The PDK used here is IHP SG13G2 with a modified .lib file: the timing, capacitance and power values were changed, while the .lef, .gds and wire RC files are unchanged. All results below are for the modified .lib, and differ from what the original PDK gives.

[src/rtl/r_burst_arbiter.sv]
// rtl/r_burst_arbiter.sv - burst-granular round-robin merge of NUM_SRC R-channel streams
module r_burst_arbiter #(
    parameter int NUM_SRC    = 4,
    parameter int ID_WIDTH   = 4,
    parameter int DATA_WIDTH = 64,
    parameter int RESP_WIDTH = 2,
    parameter int MAX_BEATS  = 256
) (
    input  logic                             clk,
    input  logic                             rst,
    input  logic [NUM_SRC-1:0]               src_valid,
    output logic [NUM_SRC-1:0]               src_ready,
    input  logic [NUM_SRC*ID_WIDTH-1:0]      src_id,
    input  logic [NUM_SRC*DATA_WIDTH-1:0]    src_data,
    input  logic [NUM_SRC*RESP_WIDTH-1:0]    src_resp,
    input  logic [NUM_SRC-1:0]               src_last,
    output logic                             out_valid,
    input  logic                             out_ready,
    output logic [ID_WIDTH-1:0]              out_id,
    output logic [DATA_WIDTH-1:0]            out_data,
    output logic [RESP_WIDTH-1:0]            out_resp,
    output logic                             out_last,
    output logic [$clog2(NUM_SRC > 1 ? NUM_SRC : 2)-1:0] grant_idx,
    output logic                             busy,
    output logic                             burst_err,
    input  logic                             err_clr
);
    localparam int IDX_W = $clog2(NUM_SRC > 1 ? NUM_SRC : 2);
    localparam int CNT_W = $clog2(MAX_BEATS);

    localparam logic [0:0] S_IDLE  = 1'b0;
    localparam logic [0:0] S_BURST = 1'b1;

    localparam logic [IDX_W-1:0] LAST_SRC  = IDX_W'(NUM_SRC - 1);
    localparam logic [CNT_W-1:0] CNT_LIMIT = CNT_W'(MAX_BEATS - 1);

    logic [0:0]            state;
    logic [IDX_W-1:0]      rr_ptr;
    logic [IDX_W-1:0]      grant_q;
    logic [CNT_W-1:0]      beat_cnt;

    logic                  found;
    logic                  found_hi;
    logic                  found_lo;
    logic [IDX_W-1:0]      pick_hi;
    logic [IDX_W-1:0]      pick_lo;
    logic [IDX_W-1:0]      pick;
    logic [IDX_W-1:0]      rr_next;

    logic                  sel_valid;
    logic                  sel_last;
    logic [ID_WIDTH-1:0]   sel_id;
    logic [DATA_WIDTH-1:0] sel_data;
    logic [RESP_WIDTH-1:0] sel_resp;

    logic                  xfer;
    logic                  at_limit;
    logic                  release_burst;
    logic                  err_set;

    // Rotating priority as two passes: sources at/above rr_ptr win, else lowest valid overall.
    always_comb begin
        found_hi = 1'b0;
        found_lo = 1'b0;
        pick_hi  = '0;
        pick_lo  = '0;
        for (int i = 0; i < NUM_SRC; i++) begin
            if (src_valid[i] && !found_hi && (IDX_W'(i) >= rr_ptr)) begin
                found_hi = 1'b1;
                pick_hi  = IDX_W'(i);
            end
            if (src_valid[i] && !found_lo) begin
                found_lo = 1'b1;
                pick_lo  = IDX_W'(i);
            end
        end
        found = found_lo;
        pick  = found_hi ? pick_hi : pick_lo;
    end

    always_comb begin
        sel_valid = 1'b0;
        sel_last  = 1'b0;
        sel_id    = '0;
        sel_data  = '0;
        sel_resp  = '0;
        src_ready = '0;
        for (int i = 0; i < NUM_SRC; i++) begin
            if (grant_q == IDX_W'(i)) begin
                sel_valid = src_valid[i];
                sel_last  = src_last[i];
                sel_id    = src_id[i*ID_WIDTH +: ID_WIDTH];
                sel_data  = src_data[i*DATA_WIDTH +: DATA_WIDTH];
                sel_resp  = src_resp[i*RESP_WIDTH +: RESP_WIDTH];
                src_ready[i] = busy & out_ready;
            end
        end
    end

    assign busy      = (state == S_BURST);
    assign grant_idx = grant_q;
    assign out_valid = busy & sel_valid;
    assign out_last  = busy & sel_last;
    assign out_id    = busy ? sel_id   : '0;
    assign out_data  = busy ? sel_data : '0;
    assign out_resp  = busy ? sel_resp : '0;

    assign xfer          = out_valid & out_ready;
    assign at_limit      = (beat_cnt == CNT_LIMIT);
    assign release_burst = xfer & (out_last | at_limit);
    assign err_set       = xfer & ~out_last & at_limit;
    assign rr_next       = (grant_q == LAST_SRC) ? '0 : grant_q + IDX_W'(1);

    always_ff @(posedge clk or posedge rst) begin
        if (rst) begin
            state     <= S_IDLE;
            rr_ptr    <= '0;
            grant_q   <= '0;
            beat_cnt  <= '0;
            burst_err <= 1'b0;
        end else begin
            if (state == S_IDLE) begin
                if (found) begin
                    grant_q  <= pick;
                    beat_cnt <= '0;
                    state    <= S_BURST;
                end
            end else if (release_burst) begin
                state  <= S_IDLE;
                rr_ptr <= rr_next;
            end else if (xfer) begin
                beat_cnt <= beat_cnt + CNT_W'(1);
            end

            if (err_set) begin
                burst_err <= 1'b1;
            end else if (err_clr) begin
                burst_err <= 1'b0;
            end
        end
    end
endmodule

[config.mk]
export PLATFORM = ihp-sg13g2
export DESIGN_NAME = r_burst_arbiter
export DESIGN_NICKNAME = d
export VERILOG_FILES = /design/src/rtl/r_burst_arbiter.sv
export SDC_FILE = /design/constraint.sdc
export NUM_CORES = 1
export LEC_CHECK = 0
export BUFFER_PORTS_ARGS = -buffer_cell sg13g2_buf_2
export CORE_MARGIN = 20
export CORE_UTILIZATION = 38
export DETAILED_ROUTE_END_ITERATION = 16
export LIB_FILES = /design/modified/sg13g2_stdcell_typ_1p20V_25C.lib
export PLACE_DENSITY = 0.94
export SYNTH_ARGS = -nofsm -noshare
export SYNTH_HDL_FRONTEND = slang
export SYNTH_SLANG_ARGS = --single-unit
[constraint.sdc]
create_clock -name clk -period 2.1 [get_ports clk]
set_clock_uncertainty 0.05 [all_clocks]
set_input_delay 0 -clock clk [delete_from_list [all_inputs] [get_ports clk]]
set_output_delay 0 -clock clk [all_outputs]
set_load 0.1 [all_outputs]
[ihp-sg13g2_excerpts/config.mk]
# From ihp-sg13g2/config.mk (excerpt)
# The design's config.mk overrides what is set with ?=.
export DONT_USE_CELLS += \
sg13g2_lgcp_1 \
sg13g2_sighold \
sg13g2_slgcp_1 \
sg13g2_dfrbp_2
export IO_PLACER_V ?= Metal2
export IO_PLACER_H ?= Metal3
export MIN_ROUTING_LAYER    ?= Metal2
export MAX_ROUTING_LAYER    ?= Metal5
[ihp-sg13g2_excerpts/tech.lef]
# From ihp-sg13g2/lef/sg13g2_tech.lef (excerpt)
LAYER Metal2
  TYPE ROUTING ;
  DIRECTION VERTICAL ;
  PITCH 0.48 ;
  WIDTH 0.20 ;
END Metal2
LAYER Metal3
  TYPE ROUTING ;
  DIRECTION HORIZONTAL ;
  PITCH 0.42 ;
  WIDTH 0.20 ;
END Metal3
LAYER Metal4
  TYPE ROUTING ;
  DIRECTION VERTICAL ;
  PITCH 0.48 ;
  WIDTH 0.20 ;
END Metal4
LAYER Metal5
  TYPE ROUTING ;
  DIRECTION HORIZONTAL ;
  PITCH 0.42 ;
  WIDTH 0.20 ;
END Metal5
# From ihp-sg13g2/lef/sg13g2_stdcell.lef (excerpt)
SITE CoreSite
  CLASS CORE ;
  SIZE 0.48 BY 3.78 ;
END CoreSite
[ihp-sg13g2_excerpts/setRC.tcl]
# From ihp-sg13g2/setRC.tcl (excerpt)
# kohm/um and pF/um, for estimates until the routed wires are extracted.
set_layer_rc -layer Metal2 -resistance 2.53519E-03 -capacitance 1.69121E-04
set_layer_rc -layer Metal3 -resistance 1.54329E-03 -capacitance 1.82832E-04
set_layer_rc -layer Metal4 -resistance 6.31424E-04 -capacitance 1.66454E-04
set_layer_rc -layer Metal5 -resistance 6.84051E-04 -capacitance 8.57431E-05
set_wire_rc -signal -resistance 2.07259E-03 -capacitance 1.73072E-04
set_wire_rc -clock -resistance 2.48603E-03 -capacitance 1.44812E-04
[ihp-sg13g2_excerpts/modified/cells.lib]
/* modified .lib: these are not the original PDK's values */
/* An excerpt, not the whole library; the values are the modified ones that the flow read. Cells:
   for some kinds of gate, the type with the most total area after synthesis of run 1. It also
   covers part of the worst setup path after synthesis of run 1. Some of that path's arcs have their
   delay table, with only the index points near the path's slews and loads. The other tables are
   samples, cut to their first index points. Other cells, attributes and tables are omitted. */
/* /design/modified/sg13g2_stdcell_typ_1p20V_25C.lib (modified) */
library (sg13g2_stdcell_typ_1p20V_25C) {
  delay_model : table_lookup;
  capacitive_load_unit (1,pf);
  leakage_power_unit : "1pW";
  time_unit : "1ns";
  voltage_unit : "1V";
  nom_voltage : 1.2;
  power_lut_template (POWER_7x7ds1) {
    variable_1 : input_transition_time;
    variable_2 : total_output_net_capacitance;
  }
  lu_table_template (TIMING_DELAY_7x7ds1) {
    variable_1 : input_net_transition;
    variable_2 : total_output_net_capacitance;
  }
  power_lut_template (passive_POWER_7x1ds1) {
    variable_1 : input_transition_time;
  }
  cell (sg13g2_a21oi_1) {
    area : 9.072;
    cell_leakage_power : 132.793;
    pin (Y) {
      direction : "output";
      function : "!((A1*A2)+B1)";
      timing () {
        related_pin : "A1";
        timing_sense : negative_unate;
        timing_type : combinational;
        cell_rise (TIMING_DELAY_7x7ds1) {
          index_1 ("0.0186, 0.0966, 0.174");
          index_2 ("0.001, 0.0234, 0.039");
          values ( \
            "0.0572304, 0.218018, 0.327858", \
            "0.0886303, 0.257618, 0.367975", \
            "0.105819, 0.290911, 0.402673" \
          );
        }
      }
    }
    pin (A1) {
      direction : "input";
      capacitance : 0.00268239;
    }
    pin (A2) {
      direction : "input";
      capacitance : 0.00271405;
    }
    pin (B1) {
      direction : "input";
      capacitance : 0.00256168;
    }
  }
  cell (sg13g2_and2_1) {
    area : 9.072;
    cell_leakage_power : 235.313;
    pin (X) {
      direction : "output";
      function : "(A*B)";
      timing () {
        related_pin : "A";
        timing_sense : positive_unate;
        timing_type : combinational;
        cell_rise (TIMING_DELAY_7x7ds1) {
          index_1 ("0.0186, 0.0966");
          index_2 ("0.001, 0.0234");
          values ( \
            "0.053038, 0.108066", \
            "0.0787898, 0.134596" \
          );
        }
      }
      internal_power () {
        related_pin : "B";
        rise_power (POWER_7x7ds1) {
          index_1 ("0.0186, 0.0966, 0.174");
          index_2 ("0.001, 0.0234");
          values ( \
            "0.0123962, 0.0130347", \
            "0.0120051, 0.0125766", \
            "0.0119339, 0.0124103" \
          );
        }
      }
    }
    pin (A) {
      direction : "input";
      capacitance : 0.00246628;
    }
    pin (B) {
      direction : "input";
      capacitance : 0.00246004;
    }
  }
  cell (sg13g2_buf_1) {
    area : 7.2576;
    cell_leakage_power : 210.705;
    pin (X) {
      direction : "output";
      function : "A";
      timing () {
        related_pin : "A";
        timing_sense : positive_unate;
        timing_type : combinational;
        cell_rise (TIMING_DELAY_7x7ds1) {
          index_1 ("0.0186, 0.0966, 0.174, 0.3294");
          index_2 ("0.001, 0.0234, 0.039, 0.0648");
          values ( \
            "0.0601381, 0.139531, 0.192258, 0.279291", \
            "0.100399, 0.180566, 0.233379, 0.320275", \
            "0.125583, 0.206643, 0.259355, 0.346398", \
            "0.160819, 0.245272, 0.297885, 0.384534" \
          );
        }
      }
    }
    pin (A) {
      direction : "input";
      capacitance : 0.00212759;
    }
  }
  cell (sg13g2_buf_4) {
    area : 14.5152;
    pin (X) {
      direction : "output";
      function : "A";
      timing () {
        related_pin : "A";
        timing_sense : positive_unate;
        timing_type : combinational;
        cell_rise (TIMING_DELAY_7x7ds1) {
          index_1 ("0.174, 0.3294, 0.6408");
          index_2 ("0.001, 0.0936");
          values ( \
            "0.171903, 0.267814", \
            "0.225079, 0.327483", \
            "0.302982, 0.415777" \
          );
        }
      }
    }
    pin (A) {
      direction : "input";
      capacitance : 0.00348002;
    }
  }
  cell (sg13g2_dfrbpq_1) {
    area : 48.9888;
    cell_leakage_power : 638.145;
    pin (Q) {
      direction : "output";
      function : "IQ";
      timing () {
        related_pin : "CLK";
        timing_sense : non_unate;
        timing_type : rising_edge;
        cell_rise (TIMING_DELAY_7x7ds1) {
          index_1 ("0.0186, 0.0966");
          index_2 ("0.0648, 0.108, 0.18");
          values ( \
            "0.383886, 0.520164, 0.747226", \
            "0.427096, 0.563464, 0.790671" \
          );
        }
      }
    }
    pin (CLK) {
      direction : "input";
      capacitance : 0.0026035;
      internal_power () {
        rise_power (passive_POWER_7x1ds1) {
          index_1 ("0.0186, 0.0966");
          values ( \
            "0.0214308, 0.0206814" \
          );
        }
      }
    }
    pin (D) {
      direction : "input";
      capacitance : 0.00133444;
    }
    pin (RESET_B) {
      direction : "input";
      capacitance : 0.00478146;
    }
    ff (IQ,IQN) {
      clear : "RESET_B'";
      clocked_on : "CLK";
      next_state : "D";
    }
  }
  cell (sg13g2_inv_1) {
    area : 5.4432;
    cell_leakage_power : 96.3949;
    pin (Y) {
      direction : "output";
      function : "!(A)";
      timing () {
        related_pin : "A";
        timing_sense : negative_unate;
        timing_type : combinational;
        cell_rise (TIMING_DELAY_7x7ds1) {
          index_1 ("0.0186, 0.0966");
          index_2 ("0.001, 0.0234, 0.039");
          values ( \
            "0.0257059, 0.106121, 0.160171", \
            "0.0497917, 0.159224, 0.215427" \
          );
        }
      }
    }
    pin (A) {
      direction : "input";
      capacitance : 0.00209324;
    }
  }
  cell (sg13g2_mux4_1) {
    area : 38.1024;
    cell_leakage_power : 743.96;
    pin (X) {
      direction : "output";
      function : "(A0*(!S0*!S1))+(A1*(S0*!S1))+(A2*(!S0*S1))+(A3*(S0*S1))";
      timing () {
        related_pin : "A0";
        timing_sense : positive_unate;
        timing_type : combinational;
        cell_rise (TIMING_DELAY_7x7ds1) {
          index_1 ("0.0186, 0.0966, 0.174");
          index_2 ("0.001, 0.0234");
          values ( \
            "0.111369, 0.175912", \
            "0.138061, 0.202713", \
            "0.160382, 0.225802" \
          );
        }
      }
      internal_power () {
        related_pin : "S1";
        rise_power (POWER_7x7ds1) {
          index_1 ("0.0186, 0.0966, 0.174");
          index_2 ("0.001, 0.0234");
          values ( \
            "0.0107085, 0.0111394", \
            "0.011131, 0.0116529", \
            "0.0115226, 0.0119173" \
          );
        }
      }
    }
    pin (A0) {
      direction : "input";
      capacitance : 0.00272675;
    }
    pin (A1) {
      direction : "input";
      capacitance : 0.00270455;
    }
    pin (A2) {
      direction : "input";
      capacitance : 0.00272543;
    }
    pin (A3) {
      direction : "input";
      capacitance : 0.00278595;
    }
    pin (S0) {
      direction : "input";
      capacitance : 0.0080838;
    }
    pin (S1) {
      direction : "input";
      capacitance : 0.00491769;
    }
  }
  cell (sg13g2_nand3_1) {
    area : 9.072;
    cell_leakage_power : 95.0314;
    pin (Y) {
      direction : "output";
      function : "!(A*B*C)";
      timing () {
        related_pin : "A";
        timing_sense : negative_unate;
        timing_type : combinational;
        cell_rise (TIMING_DELAY_7x7ds1) {
          index_1 ("0.0186, 0.0966, 0.174");
          index_2 ("0.001, 0.0234, 0.039");
          values ( \
            "0.0368908, 0.128718, 0.190981", \
            "0.0709836, 0.19061, 0.254876", \
            "0.0879012, 0.239793, 0.311465" \
          );
        }
      }
    }
    pin (A) {
      direction : "input";
      capacitance : 0.002563;
    }
    pin (B) {
      direction : "input";
      capacitance : 0.00267845;
    }
    pin (C) {
      direction : "input";
      capacitance : 0.00265146;
    }
  }
  cell (sg13g2_nor2_1) {
    area : 7.2576;
    cell_leakage_power : 77.9481;
    pin (Y) {
      direction : "output";
      function : "!(A+B)";
      timing () {
        related_pin : "A";
        timing_sense : negative_unate;
        timing_type : combinational;
        cell_fall (TIMING_DELAY_7x7ds1) {
          index_1 ("0.174, 0.3294");
          index_2 ("0.001, 0.0234");
          values ( \
            "0.0605267, 0.144367", \
            "0.0788886, 0.192965" \
          );
        }
      }
    }
    pin (A) {
      direction : "input";
      capacitance : 0.00297987;
    }
    pin (B) {
      direction : "input";
      capacitance : 0.00286068;
    }
  }
  cell (sg13g2_nor3_1) {
    area : 9.072;
    pin (Y) {
      direction : "output";
      function : "!(A+B+C)";
      timing () {
        related_pin : "B";
        timing_sense : negative_unate;
        timing_type : combinational;
        cell_rise (TIMING_DELAY_7x7ds1) {
          index_1 ("0.0186, 0.0966");
          index_2 ("0.0648, 0.108");
          values ( \
            "0.575251, 0.91859", \
            "0.602384, 0.946336" \
          );
        }
      }
    }
    pin (A) {
      direction : "input";
      capacitance : 0.00295076;
    }
    pin (B) {
      direction : "input";
      capacitance : 0.00296181;
    }
    pin (C) {
      direction : "input";
      capacitance : 0.00284078;
    }
  }
  cell (sg13g2_o21ai_1) {
    area : 9.072;
    cell_leakage_power : 215.288;
    pin (Y) {
      direction : "output";
      function : "!((A1+A2)*B1)";
      timing () {
        related_pin : "A1";
        timing_sense : negative_unate;
        timing_type : combinational;
        cell_rise (TIMING_DELAY_7x7ds1) {
          index_1 ("0.0186, 0.0966");
          index_2 ("0.001, 0.0234");
          values ( \
            "0.0614942, 0.205737", \
            "0.0877204, 0.235549" \
          );
        }
      }
    }
    pin (A1) {
      direction : "input";
      capacitance : 0.00293325;
    }
    pin (A2) {
      direction : "input";
      capacitance : 0.00290632;
    }
    pin (B1) {
      direction : "input";
      capacitance : 0.00279238;
    }
  }
  cell (sg13g2_or3_1) {
    area : 12.7008;
    cell_leakage_power : 197.515;
    pin (X) {
      direction : "output";
      function : "(A+B+C)";
      timing () {
        related_pin : "A";
        timing_sense : positive_unate;
        timing_type : combinational;
        cell_rise (TIMING_DELAY_7x7ds1) {
          index_1 ("0.0186, 0.0966, 0.174");
          index_2 ("0.001, 0.0234, 0.039");
          values ( \
            "0.0819866, 0.16789, 0.223402", \
            "0.133911, 0.220316, 0.275777", \
            "0.169214, 0.257005, 0.312417" \
          );
        }
      }
    }
    pin (A) {
      direction : "input";
      capacitance : 0.00228292;
    }
    pin (B) {
      direction : "input";
      capacitance : 0.00222431;
    }
    pin (C) {
      direction : "input";
      capacitance : 0.00211471;
    }
  }
  cell (sg13g2_xor2_1) {
    area : 14.5152;
    cell_leakage_power : 306.796;
    pin (X) {
      direction : "output";
      function : "(A^B)";
      timing () {
        related_pin : "A";
        timing_sense : non_unate;
        timing_type : combinational;
        cell_rise (TIMING_DELAY_7x7ds1) {
          index_1 ("0.0186, 0.0966");
          index_2 ("0.001, 0.0234");
          values ( \
            "0.0546154, 0.17732", \
            "0.0812258, 0.208103" \
          );
        }
      }
    }
    pin (A) {
      direction : "input";
      capacitance : 0.00540055;
    }
    pin (B) {
      direction : "input";
      capacitance : 0.00482747;
    }
  }
}
The following results are with the modified .lib, not the original.
# After elaboration in Yosys (flattened, before gate mapping)
# Index checks and enable logic that the tools add are counted.
[op_classes] bitwise=10 reduce_logical=21 mux=52 add_sub_neg=2 eq_ne=6 n_lt_le_gt_ge=3
[ops] op="$mux W64" n=5
[ops] op="$mux W8" n=4
[ops] op="$mux W1" n=27
[ops] op="$mux W2" n=11
[ops] op="$mux W4" n=5
[ops] op="$logic_and A1 B1 Y1" n=9
[ops] op="$add A8 B1 Y8 const B" n=1
[ops] op="$eq A8 B8 Y1 const B" n=1
[ops] op="$and A1 B1 Y1" n=7
[ops] op="$logic_not A1 Y1" n=6
[ops] op="$eq A2 B2 Y1 const B" n=2
[ops] op="$ge A1 B2 Y1 const A" n=2
[ops] op="$reduce_and A2 Y1" n=2
[ops] op="$reduce_bool A2 Y1" n=2
[ops] op="$reduce_and A3 Y1" n=1
[ops] op="$add A2 B1 Y2 const B" n=1
[ops] op="$eq A2 B1 Y1 const B" n=1
[ops] op="$ge A2 B2 Y1 const A" n=1
[ops] op="$logic_not A2 Y1" n=1
[ops] op="$ne A2 B1 Y1 const B" n=1
[ops] op="$ne A2 B2 Y1 const B" n=1
[ops] op="$not A1 Y1" n=2
[ops] op="$or A1 B1 Y1" n=1
[totals] in_bits=292 out_inout_bits=80 regBits=14

# Depth between registers and ports, before layout
# Gate-level depths: netlist of run 1.
[logic_depth] ltp_word=15 ltp_mapped=7 depth_no_buf=5

# Least setup slack after synthesis of run 1
# No wires, ideal clock.
[synth_timing] kind="register to output" from="reg grant_q[0] (netlist: grant_idx[0])" to="out out_valid" slack_ns=-0.150 arrival_time_ns=2.200 path_stages_with_launch=6 cell_sequence="dfrbpq_1 buf_4 buf_1 buf_1 nor2_1 nor3_1"
[synth_between] elab_chain_len=6
[synth_lines] element="start, declared" line_no="39" text="logic [IDX_W-1:0] grant_q;"
[synth_lines] element="start signal, assigned" line_no="124" text="grant_q <= pick;"
[synth_lines] element="$logic_not A2 Y1" line_no="89" text="if (grant_q == IDX_W'(i)) begin"
[synth_lines] element="$mux W1 (3 in a row)" line_no="89"
[synth_lines] element="$mux W1 (*)" line_no="89"
[synth_lines] element="$and A1 B1 Y1 (*)" line_no="102" text="assign out_valid = busy & sel_valid;"
[synth_lines] element="end, declared" line_no="17" text="output logic out_valid,"
# Every way passes the cells marked *; elsewhere a longest branch is shown, timed or not.

# Worst setup path after layout of run 1
[layout_timing] from="reg grant_q[1] (netlist: grant_idx[1])" to="out out_data[62]"
[layout_between] elab_chain_len=6
[layout_lines] element="$logic_not A2 Y1" line_no="89"
[layout_lines] element="$mux W64 (3 in a row)" line_no="89"
[layout_lines] element="$mux W64 (*)" line_no="89"
[layout_lines] element="$mux W64 (*)" line_no="105" text="assign out_data = busy ? sel_data : '0;"
[layout_lines] element="end, declared" line_no="20" text="output logic [DATA_WIDTH-1:0] out_data,"
# Marked as above.

# The excerpt's cells in the synthesized netlist of run 1
[synth_cells_by_type] cell_type="mux4_1" n=71 total_area_um2=2705.3
[synth_cells_by_type] cell_type="dfrbpq_1" n=14 total_area_um2=685.8
[synth_cells_by_type] cell_type="and2_1" n=72 total_area_um2=653.2
[synth_cells_by_type] cell_type="buf_1" n=24 total_area_um2=174.2
[synth_cells_by_type] cell_type="nor2_1" n=11 total_area_um2=79.8
[synth_cells_by_type] cell_type="a21oi_1" n=7 total_area_um2=63.5
[synth_cells_by_type] cell_type="inv_1" n=10 total_area_um2=54.4
[synth_cells_by_type] cell_type="nand3_1" n=6 total_area_um2=54.4
[synth_cells_by_type] cell_type="o21ai_1" n=5 total_area_um2=45.4
[synth_cells_by_type] cell_type="or3_1" n=3 total_area_um2=38.1
[synth_cells_by_type] cell_type="buf_4" n=2 total_area_um2=29.0
[synth_cells_by_type] cell_type="nor3_1" n=3 total_area_um2=27.2
[synth_cells_by_type] cell_type="xor2_1" n=1 total_area_um2=14.5
[synth_cells_by_type] cell_type="other types (15)" n=39 total_area_um2=522.5
[synth_cells_by_type] cell_type="all cells" n=268 total_area_um2=5147.5

# Slew, load and delay along the worst setup path after synthesis of run 1
# No wires, ideal clock.
[synth_launch] kind="register to output" launch_clk_at_ns=0.0000
[synth_arcs] cell_type="dfrbpq_1" pins="CLK->Q" edge_in_out="rise->rise" input_slew_ns=0.0000 fanout=2 load_pF=0.1036 arc_delay_ns=0.4960
[synth_arcs] cell_type="buf_4" pins="A->X" edge_in_out="rise->rise" input_slew_ns=0.4842 fanout=7 load_pF=0.0228 arc_delay_ns=0.2892
[synth_arcs] cell_type="buf_1" pins="A->X" edge_in_out="rise->rise" input_slew_ns=0.0719 fanout=10 load_pF=0.0361 arc_delay_ns=0.2106
[synth_arcs] cell_type="buf_1" pins="A->X" edge_in_out="rise->rise" input_slew_ns=0.1876 fanout=10 load_pF=0.0401 arc_delay_ns=0.2665
[synth_arcs] cell_type="nor2_1" pins="A->Y" edge_in_out="rise->fall" input_slew_ns=0.2079 fanout=1 load_pF=0.0030 arc_delay_ns=0.0725
[synth_arcs] cell_type="nor3_1" pins="B->Y" edge_in_out="fall->rise" input_slew_ns=0.0485 fanout=1 load_pF=0.1000 arc_delay_ns=0.8656
[synth_path_end] arrival_time_ns=2.2004 required_time_ns=2.0500 slack_ns=-0.1504

The following results are with the modified .lib, not the original.
==> results.json, run 1 <==
{
  "core_area_um2": 13200,
  "start_util_pct": 39.1,
  "ys_top_cells_by_area": "mux4_1 53%, dfrbpq_1 13%, and2_1 13%, buf_1 3.4%, mux2_1 2.5%",
  "die_w_um": 156,
  "io_pins": 372,
  "wl_metal3_um": 13000,
  "rows": 30,
  "rr_worst_depth": 5,
  "ys_warn_count": 1,
  "min_period_over_period_pct": 94.2,
  "setup.worst_path.start": "grant_idx[1]$_DFFE_PP0P_",
  "area_growth_pct": 91.3,
  "place_ws_ps": 261,
  "n_tap_cell": 0,
  "avgRoutedWirePerCell_um": 46.3,
  "hpwl_um": 27800,
  "worstSetupEndpointType": "output port",
  "antenna_cells": 0,
  "synth_area_um2": 5150,
  "ys_types": 28,
  "min_period_ps": 1980,
  "peakVddDrop_uv": 8590,
  "holdCritPathClass": "input port to flip-flop",
  "grt_max_degree": 9,
  "die_h_um": 156,
  "vias": 4460,
  "via_per_inst": 6.82,
  "hold_viol": 0,
  "dr_wl_metal4_um": 2440,
  "yosysSeqAreaShare_pct": 13.3,
  "first_iter_violations": 359,
  "drc_errors": 0,
  "r2r-end": "beat_cnt[3]$_DFFE_PP0P_",
  "clkTransAtPathRegs_ps": 60,
  "status": "finished clean",
  "r2r-start": "grant_idx[1]$_DFFE_PP0P_",
  "drive_above_1_share_pct": 58.3,
  "htreeDepth": 1,
  "maxSlewViolCount": 0,
  "max_freq_mhz": 506,
  "final_area_um2": 9840,
  "clock-sinks": 14,
  "fin_util_pct": 74.7,
  "fin_ws_ps": 123,
  "syn_inst": 268,
  "synth_most_common_cell": "and2_1",
  "clock_latency_ps": 220,
  "antenna_found_initial": 0,
  "tns_ps": 0,
  "cts-buffers-inserted": 3,
  "grt_pass1_vias": 4509,
  "overflow": 0,
  "tritoncts": "done",
  "power.density_nw_per_um2": 932,
  "cp_max_fo": 8,
  "synth_top_area_share_pct": 52.6,
  "wl_metal2_um": 14800,
  "dieArea_um2": 24500,
  "grt_use_total_pct": 16.2,
  "drtPass1Iterations": 5,
  "cap_violations": 0,
  "arrival_ps": 1930,
  "rsz0062_at_grt": "false",
  "place_congestion": 0.762,
  "io_buffers": 371,
  "synth-seq-cells": 14,
  "crit_required_ps": 2050,
  "slew_headroom_pct": 82.2,
  "num-nets-final": 948,
  "routed_wl_um": 30300,
  "setup_viol": 0,
  "dpl_cell_area_um2": 9780,
  "postRouteAntennaNets": 0,
  "root_buffer": "buf_4",
  "rrSetupSlack_ps": 290,
  "critPathLaunchType": "flip-flop",
  "yosys-top-cells-count": "72 x and2_1, 71 x mux4_1, 24 x buf_1",
  "grt_pass1_wl_um": 41100,
  "crit_end": "out_data[62]",
  "syn_nets": 560,
  "worstSetupPathType": "flip-flop to output port",
  "synth_top_cell_by_area": "mux4_1",
  "yosys_most_used_dff": "dfrbpq_1",
  "p_leak_uw": 0.635,
  "max_slew.worst_pin.slew_ps": 446,
  "drv_fanout": 0,
  "cts_buffer_depth": 2,
  "syn_area_per_cell_um2": 19.2
}
==> worst min path at each step <==
| stage | startpoint | end | slack (ps) | cells after the start |
|---|---|---|---|---|
| 2_1_floorplan | err_clr | burst_err$_DFFE_PP0P_ | 90 | 2 |
| 3_3_place_gp | err_clr | burst_err$_DFFE_PP0P_ | 170 | 3 |
| 3_5_place_dp | err_clr | burst_err$_DFFE_PP0P_ | 170 | 3 |
| 4_1_cts | src_valid[3] | grant_idx[1]$_DFFE_PP0P_ | 60 | 4 |
| 5_1_grt | src_valid[2] | grant_idx[0]$_DFFE_PP0P_ | 90 | 3 |
| 6_report | src_valid[3] | grant_idx[1]$_DFFE_PP0P_ | 80 | 4 |
==> per-layer routing <==
metal	GRT usage (%)	part of all wire (%)	up-vias
Metal4	1.90	8.1	6
Metal5	0	0.056	-
Metal1	-	-	1908
Metal2	40.1	49	2190
Metal3	24.8	43	356
==> flip-flops by register name, summed over array words and instances (netlist names) <==
name / flops
grant_idx: 2
busy: 1
beat_cnt: 8
rr_ptr: 2
burst_err: 1
==> power breakdown <==
group	total (µW)	switching, µW	internal, µW
Sequential	952	65.9	886
Clock	111	57.7	53.3
Combinational	8120	4290	3830
Total	9180	4410	4770
==> layout by cell type, fill, tap and decap left out, drive strengths merged, types with 6 or more instances in the layout <==
master  count
buf       416
dfrbpq     14
inv        10
nor2       11
nand3       6
a21oi       8
mux4       71
mux2        8
and2       72
==> logic make-up (layout without fill, tap and decap cells) <==
family | after synthesis | count (layout) | synth area share, %
AO/OA/AOI/OAI | 20 | 20 | 4.27
buffers and inverters | 41 | 427 | 6.45
flip-flops | 14 | 14 | 13.3
XOR/XNOR | 1 | 1 | 0.282
AND/OR/NAND/NOR | 113 | 113 | 20.3
multiplexers | 79 | 79 | 55.4
==> repair_timing <==
action | 4_1_cts | 5_1_grt
resized for setup | 0 | 3
setup buffers | 0 | 0
hold endpoints to repair | 1 | 0
hold buffers | 1 | 0
endpoints found under the setup margin | 0 | 15
==> per-stage QoR <==
stage          instances  total power [µW]  hold WS (ps)
3_3_place_gp         650              8870           166
2_1_floorplan        268              6490          89.9
6_report             654              9180          80.9
5_1_grt              654              9350          85.3
4_1_cts              654              9140          61.8
3_5_place_dp         650              9030           170
==> critical path: stages (launching register included) <==
cell	delay, ps
dfrbpq_1	380
buf_1	290
buf_1	440
mux4_1	270
and2_1	70
buf_2	240
==> final cells by class <==
| cell class | instances | area, µm² |
|---|---|---|
| multi-input cells | 213 | 4140 |
| fillers | 494 | 3330 |
| flip-flops and latches | 14 | 686 |
| inverters | 10 | 54.4 |
| clock buffers | 3 | 43.5 |
| repair buffers | 414 | 4920 |
No activity file was read; power rests on OpenSTA's default activity.
==> run 2: changes to the inputs <==
--- a/config.mk
+++ b/config.mk
@@ -10,7 +10,7 @@
 export CORE_UTILIZATION = 38
 export DETAILED_ROUTE_END_ITERATION = 16
 export LIB_FILES = /design/modified/sg13g2_stdcell_typ_1p20V_25C.lib
-export PLACE_DENSITY = 0.94
+export PLACE_DENSITY = 0.87
 export SYNTH_ARGS = -nofsm -noshare
 export SYNTH_HDL_FRONTEND = slang
 export SYNTH_SLANG_ARGS = --single-unit
The following results are with the modified .lib, not the original.
==> run 2 against run 1 <==
  * Design area fell by 8.1%
  * Via count fell by 6.4%
  * Core utilization fell by 6.1 points
  * Clock power barely moved
  * Hold slack got worse by 12 ps
  * Critical path depth did not move
  * Flip-flop and latch count did not move
  * Critical path type unchanged
  * Largest cell class is now multi-input combinational cells
==> results.json, run 2 (same netlist as run 1, synthesis figures left out) <==
{
  "status": "finished clean",
  "antenna_found_initial": 0,
  "first_iter_violations": 285,
  "max_freq_mhz": 507,
  "place_ws_ps": 387,
  "layout_common_cells": "361 x buf_2, 72 x and2_1, 71 x mux4_1",
  "antenna_cells": 0,
  "root_buffer": "buf_4",
  "wl_metal3_um": 11900,
  "htreeDepth": 1,
  "cpPeakStageDelay_ps": 440,
  "clock-sinks": 14,
  "crit_family": "buffers and inverters",
  "critPathLaunchType": "flip-flop",
  "fin_util_pct": 68.7,
  "p_leak_uw": 0.663,
  "clock_latency_ps": 220,
  "via_per_inst": 6.38,
  "r2r-start": "grant_idx[1]$_DFFE_PP0P_",
  "place_congestion": 0.766,
  "cts_resized": 0,
  "rrSetupSlack_ps": 360,
  "cp_max_fo": 8,
  "path_common_cell": "buf_1",
  "setup.worst_path.start": "grant_idx[1]$_DFFE_PP0P_",
  "ff_latch_area_um2": 686,
  "arrival_ps": 1920,
  "dieArea_um2": 24500,
  "avgRoutedWirePerCell_um": 43.0,
  "fillers": 600,
  "grt_pass1_vias": 4312,
  "io_buffers": 371,
  "die_h_um": 156,
  "rows": 30,
  "worstSetupPathType": "flip-flop to output port",
  "max_flop_register": "beat_cnt",
  "cap_violations": 0,
  "min_period_over_period_pct": 94.0,
  "rsz0062_at_grt": "false",
  "num-nets-final": 948,
  "maxSlewViolCount": 0,
  "grt_max_degree": 9,
  "max_slew.worst_pin.slew_ps": 463,
  "hpwl_um": 25800,
  "postRouteAntennaNets": 0,
  "worstHoldPathCells": 3,
  "worstPathCellList": "buf_1 -> buf_1 -> mux4_1 -> and2_1 -> buf_2",
  "min_period_ps": 1970,
  "final_area_um2": 9050,
  "multiInputGateArea_um2": 4140,
  "vias": 4174,
  "rr_worst_depth": 5,
  "overflow": 0,
  "area_growth_pct": 75.7,
  "worstHoldStart": "src_valid[2]",
  "power.total_uw": 8250,
  "start_util_pct": 39.1,
  "grt_pass1_wl_um": 38200,
  "die_w_um": 156,
  "power.density_nw_per_um2": 912,
  "fin_ws_ps": 126,
  "tns_ps": 0,
  "drtPass1Iterations": 5,
  "worstSetupEndpointType": "output port",
  "largest_reg_flops": 8,
  "hold_viol": 0,
  "setup_viol": 0,
  "n_tap_cell": 0,
  "tritoncts": "done",
  "cts-buffers-inserted": 3,
  "slew_headroom_pct": 81.5,
  "wl_metal2_um": 14300,
  "worst-path-stages": 5,
  "crit_path_top_delay_cell": "buf_1",
  "drive_above_1_share_pct": 58.1,
  "grt_use_total_pct": 14.9,
  "dr_wl_metal4_um": 1900,
  "cts_buffer_depth": 2,
  "drv_fanout": 0,
  "core_area_um2": 13200,
  "clkTransAtPathRegs_ps": 60,
  "io_pins": 372,
  "dpl_cell_area_um2": 8990,
  "peakVddDrop_uv": 9060,
  "cts_setup_buffers": 0,
  "cp.buffers_inverters": 3,
  "drc_errors": 0,
  "crit_required_ps": 2050,
  "layout_commonest_cell": "buf_2",
  "holdCritPathClass": "input port to flip-flop",
  "routed_wl_um": 28100,
  "hold_buffers": 1
}
run 2: changes by cell type in the layout (fill, tap and decap cells not counted):
cell and delta:
buf_4 -1, buf_2 +23, buf_8 -2, buf_1 +1, buf_16 -21
run 2: cell type report:
cell class                      instances  share of cell area [%]
Multi-Input combinational cell        213                    45.7
Clock buffer                            3                   0.481
Timing Repair Buffer                  414                    45.6
Sequential cell                        14                    7.58
Inverter                               10                   0.602
run 2: per-stage QoR:
| stage | hold WS (ps) | std cells |
|---|---|---|
| global placement | 165 | 650 |
| floorplan | 89.9 | 268 |
| finish | 68.6 | 654 |
| CTS | 73.9 | 654 |
| global route | 76.1 | 654 |
| detailed placement | 175 | 650 |
run 2: power breakdown:
part | total, µW | switching (µW) | internal, µW
registers | 945 | 59.0 | 886
clock network | 109 | 54.9 | 53.3
logic | 7190 | 4080 | 3120
total | 8250 | 4190 | 4060
run 2: metal layers:
| layer | GRT usage [%] | vias up | part of all wire, % |
|---|---|---|---|
| Metal1 | - | 1905 | - |
| Metal2 | 37.0 | 2005 | 51 |
| Metal3 | 22.6 | 262 | 42 |
| Metal4 | 1.69 | 2 | 6.8 |
| Metal5 | 0.117 | - | 0.21 |
run 2: final timing paths:
kind	end
hold reg to reg	rr_ptr[0]$_DFFE_PP0P_
min in group asynchronous	beat_cnt[0]$_DFFE_PP0P_
setup reg to reg	beat_cnt[3]$_DFFE_PP0P_
max in group asynchronous	beat_cnt[3]$_DFFE_PP0P_
setup / recovery	out_data[48]
hold / removal	grant_idx[0]$_DFFE_PP0P_
run 2: tightest hold or removal path, cell delays in order:
cell      delay (ps)
buf_2            100
a221oi_1         100
mux2_1           100
==> run 3: changes to the inputs <==
==> config.mk (replaced) <==
export PLATFORM = ihp-sg13g2
export DESIGN_NAME = r_burst_arbiter
export DESIGN_NICKNAME = d
export VERILOG_FILES = /design/src/rtl/r_burst_arbiter.sv
export SDC_FILE = /design/constraint.sdc
export NUM_CORES = 1
export LEC_CHECK = 0
export BUFFER_PORTS_ARGS = -buffer_cell sg13g2_buf_4
export CORE_MARGIN = 20
export CORE_UTILIZATION = 35
export DETAILED_ROUTE_END_ITERATION = 16
export LIB_FILES = /design/modified/sg13g2_stdcell_typ_1p20V_25C.lib
export PLACE_DENSITY = 0.81
export SYNTH_ARGS = -nofsm -noshare
export SYNTH_HDL_FRONTEND = slang
export SYNTH_SLANG_ARGS = --single-unit
The following results are with the modified .lib, not the original.
==> run 3 against run 2 <==
  * Core utilization grew 6.3 points
  * Critical path depth is 2 higher
  * Register-to-register slack is essentially flat
  * Maximum frequency rose by 3.3%
  * Final cell count did not move
  * Design area up 18%
  * Flip-flop and latch count is the same
  * Hold slack worse by 15 ps
  * Combinational power grew 1%
  * Clock power hardly changed
  * Non-clock buffer count unchanged
  * Critical path type unchanged
==> results.json, run 3 (same netlist as run 1, synthesis figures left out) <==
{
  "status": "finished clean",
  "area_growth_pct": 107,
  "cts-buffers-inserted": 3,
  "root_buffer": "buf_4",
  "antenna_found_initial": 0,
  "max_slew.worst_pin.slew_ps": 483,
  "vias": 3881,
  "path_common_cell": "buf_1",
  "die_h_um": 161,
  "dieArea_um2": 26000,
  "tritoncts": "done",
  "clock-sinks": 14,
  "p_clk_share_pct": 1.3,
  "power.density_nw_per_um2": 781,
  "worstPathCellList": "buf_1 -> buf_1 -> buf_1 -> buf_1 -> mux4_1 -> and2_1 -> buf_4",
  "first_iter_violations": 166,
  "io_pins": 372,
  "fin_util_pct": 75.0,
  "cap_violations": 0,
  "cpPeakStageDelay_ps": 320,
  "io_buffers": 371,
  "sw_frac_of_total_pct": 50.0,
  "die_w_um": 161,
  "antenna_cells": 0,
  "crit_path_top_delay_cell": "buf_1",
  "grt_pass1_vias": 4406,
  "tns_ps": 0,
  "p_sw_uw": 4150,
  "setup_viol": 0,
  "grt_pass1_wl_um": 41500,
  "min_period_over_period_pct": 91.0,
  "layout_commonest_cell": "buf_4",
  "globalRoutemetal3Util_pct": 26.4,
  "worstSetupEndpointType": "output port",
  "grt_use_total_pct": 15.4,
  "maxSlewViolCount": 0,
  "grt_max_degree": 9,
  "holdCritPathClass": "input port to flip-flop",
  "num-nets-final": 948,
  "start_util_pct": 36.3,
  "cts_buffer_depth": 2,
  "critPathLaunchType": "flip-flop",
  "drtPass1Iterations": 4,
  "hold_buffers": 1,
  "postRouteAntennaNets": 0,
  "use_metal4_pct": 0.894,
  "peakVddDrop_uv": 9600,
  "via_per_inst": 5.93,
  "rsz0062_at_grt": "false",
  "place_ws_ps": 392,
  "busiest_layer": "Metal2",
  "seqPwrFrac_pct": 11.3,
  "drive_above_1_share_pct": 58.1,
  "p_int_uw": 4150,
  "cts_resized": 0,
  "htreeDepth": 1,
  "p_leak_uw": 0.654,
  "avgRoutedWirePerCell_um": 46.2,
  "n_tap_cell": 0,
  "hold_viol": 0,
  "p_comb_share_pct": 87.4,
  "max_flop_register": "beat_cnt",
  "layout_common_cells": "374 x buf_4, 72 x and2_1, 71 x mux4_1",
  "rows": 31,
  "arrival_ps": 1860,
  "slew_headroom_pct": 80.7,
  "worstSetupPathType": "flip-flop to output port",
  "cp_max_fo": 8,
  "routed_wl_um": 30200,
  "place_congestion": 0.778,
  "drc_errors": 0,
  "min_period_ps": 1910,
  "drv_fanout": 0,
  "overflow": 0,
  "core_area_um2": 14200,
  "hpwl_um": 27900,
  "metal2_usage_pct": 35.2,
  "fin_ws_ps": 190,
  "crit_required_ps": 2050,
  "largest_reg_flops": 8,
  "max_freq_mhz": 524,
  "clkTransAtPathRegs_ps": 60,
  "cts_setup_buffers": 0,
  "rrSetupSlack_ps": 350,
  "clock_latency_ps": 220
}
==> run 3: cell types whose count changed in the layout (fill, tap and decap cells not counted) <==
| cell | change |
|---|---|
| buf_2 | -359 |
| buf_16 | -12 |
| buf_4 | +371 |
==> run 3: cell type report <==
cell class,instances,area (µm²)
sequential,14,686
inverter,10,54.4
clock buffer,3,43.5
multi-input combinational,213,4140
fill,593,3540
timing repair buffer,414,5710
==> run 3: final timing paths <==
path,from,endpoint,depth (start not counted)
min reg2reg,rr_ptr[0]$_DFFE_PP0P_,rr_ptr[0]$_DFFE_PP0P_,1
max,grant_idx[0]$_DFFE_PP0P_,out_data[30],7
min,src_valid[3],grant_idx[1]$_DFFE_PP0P_,4
max reg2reg,grant_idx[0]$_DFFE_PP0P_,beat_cnt[3]$_DFFE_PP0P_,5
max in group asynchronous,rst,beat_cnt[2]$_DFFE_PP0P_,3
min in group asynchronous,rst,grant_idx[0]$_DFFE_PP0P_,2
==> run 3: per-stage QoR <==
| stage | area, µm² | total power, µW | cells | hold slack [ps] |
|---|---|---|---|---|
| floorplan | 5150 | 6490 | 268 | 89.9 |
| global placement | 10600 | 8140 | 650 | 188 |
| detailed placement | 10600 | 8210 | 650 | 188 |
| CTS | 10600 | 8310 | 654 | 40.1 |
| global route | 10600 | 8530 | 654 | 43.8 |
| finish | 10600 | 8300 | 654 | 53.8 |
==> run 3: routing by layer <==
metal / part of all wire (%) / wire [µm] / vias to the layer above
Metal5: 0.48 / 146 / -
Metal4: 3.2 / 969 / 6
Metal3: 48 / 14300 / 122
Metal2: 49 / 14700 / 1848
Metal1: - / - / 1905
==> run 3: worst max-delay path: cells and delay by family, from the launching register on <==
family / cells / cell delay, ps
simple gates: 1 / 80
mux: 1 / 130
flops: 1 / 260
buf+inv: 5 / 1170
==> run 3: power groups by stage <==
stage | Sequential, µW | Combinational (µW) | Clock, µW
floorplan | 1000 | 5490 | 0
global placement | 947 | 7190 | 0
detailed placement | 951 | 7250 | 0
CTS | 938 | 7270 | 110
global route | 946 | 7470 | 118
finish | 939 | 7260 | 107
